$ cat src/rtl/hmem_arbiter_if.sv
`default_nettype none
// ============================================================================
// Module   : hmem_arbiter_if
// Desc     : Bundles the icache, dcache and downstream hmem word-transaction
//            signals that meet at hmem_arbiter.
// Revision : 1.0  initial release
// ============================================================================
interface hmem_arbiter_if #(
    parameter int XLEN = 32
);
    logic            i_valid;
    logic [XLEN-1:0] i_addr;
    logic [XLEN-1:0] i_rdata;
    logic            i_done;

    logic            d_valid;
    logic            d_op;
    logic [XLEN-1:0] d_addr;
    logic [XLEN-1:0] d_wdata;
    logic [XLEN-1:0] d_rdata;
    logic            d_done;

    logic            hmem_valid;
    logic            hmem_op;
    logic [XLEN-1:0] hmem_addr;
    logic [XLEN-1:0] hmem_wdata;
    logic [XLEN-1:0] hmem_rdata;
    logic            hmem_done;

    // Arbiter side
    modport slave (
        input  i_valid, i_addr,
        output i_rdata, i_done,
        input  d_valid, d_op, d_addr, d_wdata,
        output d_rdata, d_done,
        output hmem_valid, hmem_op, hmem_addr, hmem_wdata,
        input  hmem_rdata, hmem_done
    );

    // Environment side: both cache controllers and the downstream memory
    modport master (
        output i_valid, i_addr,
        input  i_rdata, i_done,
        output d_valid, d_op, d_addr, d_wdata,
        input  d_rdata, d_done,
        input  hmem_valid, hmem_op, hmem_addr, hmem_wdata,
        output hmem_rdata, hmem_done
    );
endinterface
`default_nettype wire

$ cat src/rtl/hmem_arbiter.sv
`default_nettype none
// ============================================================================
// Module   : hmem_arbiter
// Desc     : Shares one hmem port between icache and dcache, granting whole lines
//            (BEATS words). Define HMEM_ARB_DCACHE_PRIORITY_EN for dcache-wins ties.
// Revision : 1.0  initial release
// ============================================================================
module hmem_arbiter #(
    parameter int LINE_SIZE = 32,
    parameter int XLEN      = 32
) (
    input  wire logic     clk,
    input  wire logic     rst,
    hmem_arbiter_if.slave bus
);
    localparam int            BEATS      = LINE_SIZE * 8 / XLEN;
    localparam int            CW         = $clog2(BEATS);
    localparam logic [CW-1:0] c_LAST_CNT = CW'(BEATS - 1);

    typedef enum logic [1:0] {
        IDLE    = 2'd0,
        GRANT_I = 2'd1,
        GRANT_D = 2'd2
    } state_t;

    state_t        r_state;
    state_t        w_state_nxt;
    logic [CW-1:0] r_beat_cnt;
    logic [CW-1:0] w_beat_cnt_nxt;
    logic          w_pick_i;
    logic          w_pick_d;
    logic          w_own_valid;

`ifdef HMEM_ARB_DCACHE_PRIORITY_EN
    assign w_pick_d = bus.d_valid;
    assign w_pick_i = bus.i_valid & ~bus.d_valid;
`else
    logic r_rr_last;  // 1: dcache won the most recent grant

    assign w_pick_i = bus.i_valid & (~bus.d_valid | r_rr_last);
    assign w_pick_d = bus.d_valid & ~w_pick_i;

    always_ff @(posedge clk or posedge rst) begin
        if (rst) begin
            r_rr_last <= 1'b1;
        end else if (r_state == IDLE && (w_pick_i || w_pick_d)) begin
            r_rr_last <= w_pick_d;
        end
    end
`endif

    assign w_own_valid = (r_state == GRANT_I) ? bus.i_valid : bus.d_valid;

    always_ff @(posedge clk or posedge rst) begin
        if (rst) begin
            r_state    <= IDLE;
            r_beat_cnt <= '0;
        end else begin
            r_state    <= w_state_nxt;
            r_beat_cnt <= w_beat_cnt_nxt;
        end
    end

    always_comb begin
        w_state_nxt    = r_state;
        w_beat_cnt_nxt = r_beat_cnt;
        bus.hmem_valid = 1'b0;
        bus.hmem_op    = 1'b0;
        bus.hmem_addr  = '0;
        bus.hmem_wdata = '0;
        bus.i_rdata    = '0;
        bus.i_done     = 1'b0;
        bus.d_rdata    = '0;
        bus.d_done     = 1'b0;

        case (r_state)
            IDLE: begin
                if (w_pick_i) begin
                    w_state_nxt    = GRANT_I;
                    w_beat_cnt_nxt = c_LAST_CNT;
                end else if (w_pick_d) begin
                    w_state_nxt    = GRANT_D;
                    w_beat_cnt_nxt = c_LAST_CNT;
                end
            end
            GRANT_I: begin
                bus.hmem_valid = bus.i_valid;
                bus.hmem_addr  = bus.i_addr;
                bus.i_rdata    = bus.hmem_rdata;
                bus.i_done     = bus.hmem_done;
            end
            GRANT_D: begin
                bus.hmem_valid = bus.d_valid;
                bus.hmem_op    = bus.d_op;
                bus.hmem_addr  = bus.d_addr;
                bus.hmem_wdata = bus.d_wdata;
                bus.d_rdata    = bus.hmem_rdata;
                bus.d_done     = bus.hmem_done;
            end
            default: begin
                w_state_nxt = IDLE;
            end
        endcase

        // Line bookkeeping; a dropped valid with no completing word ends the grant
        if (r_state == GRANT_I || r_state == GRANT_D) begin
            if (bus.hmem_done) begin
                if (r_beat_cnt == '0) begin
                    w_state_nxt = IDLE;
                end else begin
                    w_beat_cnt_nxt = r_beat_cnt - 1'b1;
                end
            end else if (!w_own_valid) begin
                w_state_nxt = IDLE;
            end
        end
    end
endmodule
`default_nettype wire

$ cat src/flat_wrapper.sv
// flat-port wrapper written by rule: the top's interface ports become plain ports
module hmem_arbiter_flat 
#(
    parameter int LINE_SIZE = 32,
    parameter int XLEN      = 32
)
  (clk, rst, bus_i_valid, bus_i_addr, bus_i_rdata, bus_i_done, bus_d_valid, bus_d_op, bus_d_addr, bus_d_wdata, bus_d_rdata, bus_d_done, bus_hmem_valid, bus_hmem_op, bus_hmem_addr, bus_hmem_wdata, bus_hmem_rdata, bus_hmem_done);
  hmem_arbiter_if #(.XLEN(XLEN)) bus_i ();
  input  wire logic clk;
  input  wire logic rst;
  input wire logic [$bits(bus_i.i_valid)-1:0] bus_i_valid;
  input wire logic [$bits(bus_i.i_addr)-1:0] bus_i_addr;
  output wire logic [$bits(bus_i.i_rdata)-1:0] bus_i_rdata;
  output wire logic [$bits(bus_i.i_done)-1:0] bus_i_done;
  input wire logic [$bits(bus_i.d_valid)-1:0] bus_d_valid;
  input wire logic [$bits(bus_i.d_op)-1:0] bus_d_op;
  input wire logic [$bits(bus_i.d_addr)-1:0] bus_d_addr;
  input wire logic [$bits(bus_i.d_wdata)-1:0] bus_d_wdata;
  output wire logic [$bits(bus_i.d_rdata)-1:0] bus_d_rdata;
  output wire logic [$bits(bus_i.d_done)-1:0] bus_d_done;
  output wire logic [$bits(bus_i.hmem_valid)-1:0] bus_hmem_valid;
  output wire logic [$bits(bus_i.hmem_op)-1:0] bus_hmem_op;
  output wire logic [$bits(bus_i.hmem_addr)-1:0] bus_hmem_addr;
  output wire logic [$bits(bus_i.hmem_wdata)-1:0] bus_hmem_wdata;
  input wire logic [$bits(bus_i.hmem_rdata)-1:0] bus_hmem_rdata;
  input wire logic [$bits(bus_i.hmem_done)-1:0] bus_hmem_done;
  assign bus_i.i_valid = bus_i_valid;
  assign bus_i.i_addr = bus_i_addr;
  assign bus_i_rdata = bus_i.i_rdata;
  assign bus_i_done = bus_i.i_done;
  assign bus_i.d_valid = bus_d_valid;
  assign bus_i.d_op = bus_d_op;
  assign bus_i.d_addr = bus_d_addr;
  assign bus_i.d_wdata = bus_d_wdata;
  assign bus_d_rdata = bus_i.d_rdata;
  assign bus_d_done = bus_i.d_done;
  assign bus_hmem_valid = bus_i.hmem_valid;
  assign bus_hmem_op = bus_i.hmem_op;
  assign bus_hmem_addr = bus_i.hmem_addr;
  assign bus_hmem_wdata = bus_i.hmem_wdata;
  assign bus_i.hmem_rdata = bus_hmem_rdata;
  assign bus_i.hmem_done = bus_hmem_done;
  hmem_arbiter #(.LINE_SIZE(LINE_SIZE), .XLEN(XLEN)) u_core (.clk(clk), .rst(rst), .bus(bus_i));
endmodule
$ cat config.mk
export PLATFORM = ihp-sg13g2
export DESIGN_NAME = hmem_arbiter_flat
export DESIGN_NICKNAME = d
export VERILOG_FILES = /design/src/rtl/hmem_arbiter_if.sv /design/src/rtl/hmem_arbiter.sv /design/src/flat_wrapper.sv
export SDC_FILE = /design/constraint.sdc
export NUM_CORES = 1
export LEC_CHECK = 0
export ABC_CLOCK_PERIOD_IN_PS = 950
export BUFFER_PORTS_ARGS = -buffer_cell sg13g2_buf_4
export CAP_MARGIN = 20
export CORE_ASPECT_RATIO = 1.75
export CORE_MARGIN = 17
export CORE_UTILIZATION = 31
export CTS_CLUSTER_DIAMETER = 200
export CTS_CLUSTER_SIZE = 6
export DETAILED_ROUTE_END_ITERATION = 12
export PLACE_DENSITY_LB_ADDON = 0.05
export RECOVER_POWER = 25
export SLEW_MARGIN = 30
export SYNTH_ARGS = -nofsm -noshare
export SYNTH_HDL_FRONTEND = slang
export SYNTH_SLANG_ARGS = --single-unit
$ cat constraint.sdc
create_clock -name clk -period 0.95 [get_ports clk]
set_input_delay 0.0475 -clock clk [delete_from_list [all_inputs] [get_ports clk]]
set_output_delay 0.0475 -clock clk [all_outputs]
set_load 0.01 [all_outputs]
==> results.ini, run 1 <==
[cts]
numCtsBuffers = 3
clockBufferDepth = 2
cts-root-buf = buf_4
cts_max_level = 1
cts.sinks = 6

[outcome]
toolErrorMsg = [ERROR DPL-0038] Utilization greater than 100%, impossible to legalize
stop_stage = 5_1_grt
outcome = stopped before the end

[logic_synthesis]
synth-compound-area-share = 0.193
yosys-top-cells-area = and2_1 36%, a22oi_1 16%, buf_8 12%
syn_area_um2 = 2500
synth.distinct_cells = 22
synth_comb_area_leader = simple AND/OR/NAND/NOR gates
synth_largest_area_cell = and2_1
synth_mux_area_frac = 0
avgSynthCellArea_um2 = 11.2
synth_top_cell_area_share = 0.363
yosysWarnings = 1
synthSimpleGateAreaFrac = 0.422
synth_fp_nets = 357
yosys_register_bits = 6
synthCells = 223
synth_xor_area_frac = 0.0116
yosysSeqAreaShare = 0.117

[floorplanning]
std_cell_rows = 30
start_util = 0.329
die_y_um = 153
die_w_um = 102
io_pins = 266

[placement]
placed_cells = 502
place_congestion = 0.662
port_buffers = 265
dp_hpwl_um = 14300

[sta]
postGrtWorstEndpoint = bus_hmem_addr[17]
worst-endpoint-pin-kind = primary output

[global_routing]
grt_max_degree = 9

[stage by stage]
| step | setup TNS (ns) | setup WS (ns) | cell area (µm²) |
|---|---|---|---|
| global placement | 0 | 0.0508 | 6180 |
| CTS | -1.27 | -0.0462 | 7180 |
| floorplan | 0 | 0.179 | 2500 |
| detailed placement | 0 | 0.0175 | 6180 |
[synthesized netlist by cell type]
master	instances
nor2b_1	1
buf_2	1
nor2b_2	2
nand2_1	2
a21o_1	3
nor2_1	4
nor3_1	2
buf_16	2
xor2_1	2
buf_8	13
dfrbpq_1	6
inv_1	35
or2_1	1
and3_1	1
a22oi_1	36
nand2b_1	1
and2_1	100
a21oi_1	5
o21ai_1	1
nand3b_1	1
nand3_1	1
buf_4	3
[timing repair]
item | in CTS
pin swaps | 37
setup buffers | 5
endpoints found under the setup margin | 113
gates resized for setup | 107
gates cloned | 0
hold buffers | 0
[logic make-up after synthesis]
group / Yosys count
flip-flops: 6
buffers and inverters: 54
XOR/XNOR: 2
AO/OA/AOI/OAI: 45
AND/OR/NAND/NOR: 116
==> inputs of run 2 (changes only) <==
--- a/config.mk
+++ b/config.mk
@@ -8,13 +8,10 @@
 export ABC_CLOCK_PERIOD_IN_PS = 950
 export BUFFER_PORTS_ARGS = -buffer_cell sg13g2_buf_4
 export CAP_MARGIN = 20
-export CORE_ASPECT_RATIO = 1.75
 export CORE_MARGIN = 17
-export CORE_UTILIZATION = 31
-export CTS_CLUSTER_DIAMETER = 200
-export CTS_CLUSTER_SIZE = 6
+export CORE_UTILIZATION = 20
 export DETAILED_ROUTE_END_ITERATION = 12
-export PLACE_DENSITY_LB_ADDON = 0.05
+export PLACE_DENSITY_LB_ADDON = 0.15
 export RECOVER_POWER = 25
 export SLEW_MARGIN = 30
 export SYNTH_ARGS = -nofsm -noshare
==> results.ini, run 2 <==
[outcome]
outcome = complete, but fails checks
violations = negative setup slack

[cts]
numCtsBuffers = 3
cts_tree = built
clockBufferDepth = 2
clk_latency_ns = 0.16
cts.sinks = 6
cts-root-buf = buf_4
cts_max_level = 1
clk_pin_slew_worst_paths_ns = 0.03

[sta]
fin_crit_sh = 1.09
fmax_mhz = 969
slew_viol_final = 0
fin_skew_ns = 0.000725
fin_crit_ns = 1.03
fin_ws_ns = -0.0819
setup_violations = 123
drv_fanout = 0
tightestPinTransition_ns = 0.186
hold_viol = 0
grt_setup_unrepaired = yes
slew_headroom = 0.926

[setup_path]
crit_top_cell = buf_8
worstSetupPathType = reg -> out
cp.required_ns = 0.90
crit_path_top_delay_cell = dfrbpq_2
slowest_delay_ns = 0.20
critPathLaunchType = flip-flop
crit_fanout = 8
end_kind = output pin
cp.arrival_ns = 0.98
worstPathCellList = nor2b_2 > buf_8 > buf_16 > and2_1 > buf_8
r2r_slack_ns = 0.09

[power_and_ir_drop]
p_leak_nw = 419
combPwrFrac = 0.904
clkPwrFrac = 0.025
power_per_cell_area_nw_per_um2 = 966
power_frac_seq = 0.071
p_switching_w = 0.00247
p_int_w = 0.00478
ir_drop_mv = 10.9
swShare = 0.341

[logic_synthesis]
synth_fp_nets = 357
yosysWarnings = 1
synthCells = 223
synth_top_cell_area_share = 0.363
yosys-top-cells-area = and2_1 36%, a22oi_1 16%, buf_8 12%
synth_largest_area_cell = and2_1
yosys_register_bits = 6
synth_ff_type = dfrbpq_1
yosysSeqAreaShare = 0.117
synth.distinct_cells = 22
synth_top_cells_by_count = 100 x and2_1, 36 x a22oi_1, 35 x inv_1
synth_most_common_cell = and2_1
avgSynthCellArea_um2 = 11.2
syn_area_um2 = 2500

[floorplanning]
io_pins = 266
dieArea_um2 = 21300
start_util = 0.205
std_cell_rows = 29
tapCellCount = 0
core_region_area_um2 = 12200
die_y_um = 146
die_w_um = 146

[placement]
pre_cts_slack_ns = 0.0643
place_congestion = 0.647
dp_hpwl_um = 13100
port_buffers = 265
placed_area_um2 = 6250

[layout]
fill_cells = 623
regMostFlops = u_core.r_beat_cnt
largest_register_ff_count = 3
num-nets-final = 652
drive_gt1_frac = 0.612
area_delta_synth_final_pct = 199
final_cell_mix = 197 x buf_4, 93 x buf_8, 92 x and2_1
diodes = 0
final_area_um2 = 7500
top_regs = u_core.r_beat_cnt x3, u_core.r_state x2, u_core.r_rr_last x1
final_common_cell = buf_4

[detailed_routing]
antenna_left = 0
wire_per_inst_um = 29.6
wl_metal4_um = 100
metal3_wirelength_um = 7750
drt-metal2-wl_um = 7410
routed_via_density = 4.59
remaining_drc_errors = 0
initialDrtViolationCount = 97
dr.pass1.iters = 4
wirelength_um = 15300
via_count = 2367

[worst_hold_path]
hp-class = in -> reg

[flow_run]
cap_violations = 0

[global_routing]
grt_pass1_wl_um = 21300
grtUsageTotal = 0.0920
grt_max_degree = 9
grt_pass1_vias = 2578
grt_overflow = 0
antenna_found_initial = 0

## run 2: cell counts after synthesis
No cell type changed its count.
## run 2: final timing paths
kind                                               from                              to  cells past startpoint
setup / recovery            u_core.r_state[1]$_DFF_PP0_              bus_hmem_wdata[10]                      5
hold / removal                              bus_i_valid    u_core.r_rr_last$_DFFE_PP1P_                      3
setup reg to reg            u_core.r_state[1]$_DFF_PP0_  u_core.r_beat_cnt[0]$_DFF_PP0_                      4
hold reg to reg            u_core.r_rr_last$_DFFE_PP1P_    u_core.r_rr_last$_DFFE_PP1P_                      2
max in group asynchronous                           rst     u_core.r_state[0]$_DFF_PP0_                      2
min in group asynchronous                           rst     u_core.r_state[1]$_DFF_PP0_                      2
## run 2: power groups by stage
stage | combinational [W] | clock [W] | sequential, W
final | 0.00655 | 0.000179 | 0.000516
after global routing | 0.00694 | 0.000204 | 0.000522
after CTS | 0.00569 | 0.000185 | 0.000514
after detailed placement | 0.00473 | 0 | 0.000509
after global placement | 0.00471 | 0 | 0.000508
after floorplan | 0.00244 | 0 | 0.000520
## run 2: what timing repair did
item	CTS	global route
endpoints found under the setup margin	122	127
hold buffers	0	0
setup buffers	3	5
pin swaps	37	40
resized for setup	79	59
## run 2: through the flow
stage / cells / total power [W] / hold WS, ns / util / TNS, ns
2_1_floorplan: 223 / 0.00296 / 0.159 / - / 0
3_3_place_gp: 505 / 0.00522 / 0.259 / 0.512 / 0
3_5_place_dp: 505 / 0.00524 / 0.259 / 0.512 / 0
4_1_cts: 511 / 0.00639 / 0.0919 / 0.568 / -5.33
5_1_grt: 516 / 0.00766 / 0.0953 / 0.614 / -14.30
6_report: 516 / 0.00725 / 0.0925 / 0.614 / -5.96
## run 2: layout make-up
cell class / count / area, µm² / area share
repair buffers: 309 / 5380 / 0.718
inverters: 35 / 191 / 0.0254
flip-flops and latches: 6 / 298 / 0.0397
multi-input cells: 163 / 1580 / 0.211
clock buffers: 3 / 43.5 / 0.00581
## run 2: metal layers
| layer | share of wire | vias up | GRT usage |
|---|---|---|---|
| Metal1 | - | 1304 | - |
| Metal2 | 0.49 | 1039 | 0.206 |
| Metal3 | 0.51 | 24 | 0.166 |
| Metal4 | 0.0066 | 0 | 0 |
| Metal5 | 0 | - | 0 |
## run 2: cells by family after synthesis
family / after synthesis / synth area share
AO/OA/AOI/OAI: 45 / 0.193
flip-flops: 6 / 0.117
AND/OR/NAND/NOR: 116 / 0.422
buffers and inverters: 54 / 0.256
XOR/XNOR: 2 / 0.0116
## run 2: worst max-delay path, delay by kind of cell, from the launching register on
family	cells	cell delay, ns
buffers and inverters	3	0.34
flip-flops	1	0.20
AND/OR/NAND/NOR	2	0.30
Note: power is estimated with default switching activity, not from simulation.
==> inputs of run 3 (changes only) <==
--- a/config.mk
+++ b/config.mk
@@ -6,7 +6,7 @@
 export NUM_CORES = 1
 export LEC_CHECK = 0
 export ABC_CLOCK_PERIOD_IN_PS = 950
-export BUFFER_PORTS_ARGS = -buffer_cell sg13g2_buf_4
+export BUFFER_PORTS_ARGS = -buffer_cell sg13g2_buf_2
 export CAP_MARGIN = 20
 export CORE_MARGIN = 17
 export CORE_UTILIZATION = 20
==> results.ini, run 3 (same netlist as run 2, synthesis figures left out) <==
[outcome]
outcome = complete, but fails checks
violations = negative setup slack

[floorplanning]
io_pins = 266
start_util = 0.205
die_y_um = 146
dieArea_um2 = 21300
core_region_area_um2 = 12200
std_cell_rows = 29
tapCellCount = 0
die_w_um = 146

[cts]
cts_max_level = 1
clk_pin_slew_worst_paths_ns = 0.03
clk_latency_ns = 0.16
clockBufferDepth = 2
cts-root-buf = buf_4
cts.sinks = 6
numCtsBuffers = 3
cts_tree = built

[detailed_routing]
wirelength_um = 13200
remaining_drc_errors = 0
dr.pass1.iters = 4
wire_per_inst_um = 25.8
antenna_left = 0
via_count = 2343
routed_via_density = 4.59
initialDrtViolationCount = 99

[power_and_ir_drop]
p_leak_nw = 471
power_per_cell_area_nw_per_um2 = 1070
power.total_w = 0.00601
ir_drop_mv = 15.0

[sta]
fin_hold_ws_ns = 0.115
fmax_mhz = 1030
fin_crit_sh = 1.03
grt_setup_unrepaired = yes
fin_skew_ns = 0.000739
slew_headroom = 0.926
drv_fanout = 0
fin_crit_ns = 0.975
tightestPinTransition_ns = 0.185
slew_viol_final = 0
fin_ws_ns = -0.0252
setup_violations = 43
hold_viol = 0

[global_routing]
antenna_found_initial = 0
grt_pass1_wl_um = 18500
grtUsageTotal = 0.0781
grt_overflow = 0
grt_max_degree = 9
grt_pass1_vias = 2439

[layout]
diodes = 0
drive_gt1_frac = 0.602
largest_register_ff_count = 3
regMostFlops = u_core.r_beat_cnt
area_delta_synth_final_pct = 124
num-nets-final = 646
final_cell_mix = 266 x buf_2, 99 x and2_1, 36 x a22oi_1
final_common_cell = buf_2
fill_cells = 790
multi_input_area_um2 = 1570
top_regs = u_core.r_beat_cnt x3, u_core.r_state x2, u_core.r_rr_last x1
regArea_um2 = 298

[setup_path]
path_depth = 7
worstPathCellList = nor2b_2 > buf_8 > buf_16 > buf_8 > a22oi_1 > inv_1 > buf_2
crit_end = bus_hmem_addr[3]
rr_startpoint = u_core.r_state[1]$_DFF_PP0_
r2r_slack_ns = 0
crit_path_top_delay_cell = dfrbpq_2
cp_top_family = buffers and inverters
cp.required_ns = 0.90
cp.arrival_ns = 0.93
crit_start = u_core.r_state[1]$_DFF_PP0_
end_kind = output pin
r2r_cells = 5
slowest_delay_ns = 0.20
crit_fanout = 8
crit_top_cell = buf_8
r2r_end = u_core.r_beat_cnt[0]$_DFF_PP0_
worstSetupPathType = reg -> out
critPathLaunchType = flip-flop
crit_buf_inv = 5

[worst_hold_path]
hp-class = in -> reg

[placement]
port_buffers = 265
dp_hpwl_um = 11600
place_congestion = 0.624

[flow_run]
cap_violations = 0

[run 3: cell types whose count changed in the layout (fill, tap and decap cells not counted)]
cell           delta
and2_2            -7
buf_1             -2
buf_16            +9
buf_4           -194
dlygate4sd2_1     -1
buf_8            -75
and2_1            +7
nor2_1            -1
nor2_2            +1
buf_2           +257
[run 3: routing by layer]
| metal | track usage | vias up | routed length (µm) |
|---|---|---|---|
| Metal5 | 0 | - | 0 |
| Metal1 | - | 1288 | - |
| Metal3 | 0.146 | 16 | 7050 |
| Metal2 | 0.168 | 1039 | 6070 |
| Metal4 | 0 | 0 | 33 |
[run 3: through the flow]
stage	cells	utilization	setup TNS, ns	cell area, µm²	setup WS, ns
2_1_floorplan	223	-	0	2500	0.179
3_3_place_gp	500	0.388	0	4740	0.0107
3_5_place_dp	500	0.388	0	4740	0.00407
4_1_cts	510	0.435	-1.23	5310	-0.0378
5_1_grt	510	0.460	-7.30	5620	-0.103
6_report	510	0.460	-0.512	5620	-0.0252
[run 3: how the worst min path moves through the flow]
stage | startpoint | end | slack (ns) | cells after the start
2_1_floorplan | bus_hmem_done | u_core.r_beat_cnt[0]$_DFF_PP0_ | 0.16 | 2
3_3_place_gp | u_core.r_rr_last$_DFFE_PP1P_ | u_core.r_rr_last$_DFFE_PP1P_ | 0.28 | 2
3_5_place_dp | u_core.r_rr_last$_DFFE_PP1P_ | u_core.r_rr_last$_DFFE_PP1P_ | 0.28 | 2
4_1_cts | bus_i_valid | u_core.r_rr_last$_DFFE_PP1P_ | 0.12 | 3
5_1_grt | bus_i_valid | u_core.r_rr_last$_DFFE_PP1P_ | 0.12 | 3
6_report | bus_i_valid | u_core.r_rr_last$_DFFE_PP1P_ | 0.11 | 3
[run 3: area by class of cell]
type | count | area share
Sequential cell | 6 | 0.0530
Inverter | 35 | 0.0339
Multi-Input combinational cell | 163 | 0.280
Timing Repair Buffer | 303 | 0.625
Clock buffer | 3 | 0.00775
[run 3: tightest hold or removal path, delay by kind of cell]
family	cells	cell delay, ns
buffers and inverters	1	0.08
AOI/OAI and AO/OA	1	0.07
and+or+nand+nor	1	0.04
[run 3: repair_timing]
action	CTS	global route
gates cloned	0	0
pin swaps	4	58
setup endpoints to repair	117	117
hold buffers	0	0
resized for setup	61	19
setup buffers	7	0
[run 3: power by group]
group | switching [W] | internal, W | total [W]
Clock | 0.0000644 | 0.000115 | 0.000180
Combinational | 0.00213 | 0.00317 | 0.00531
Sequential | 0.0000524 | 0.000469 | 0.000521
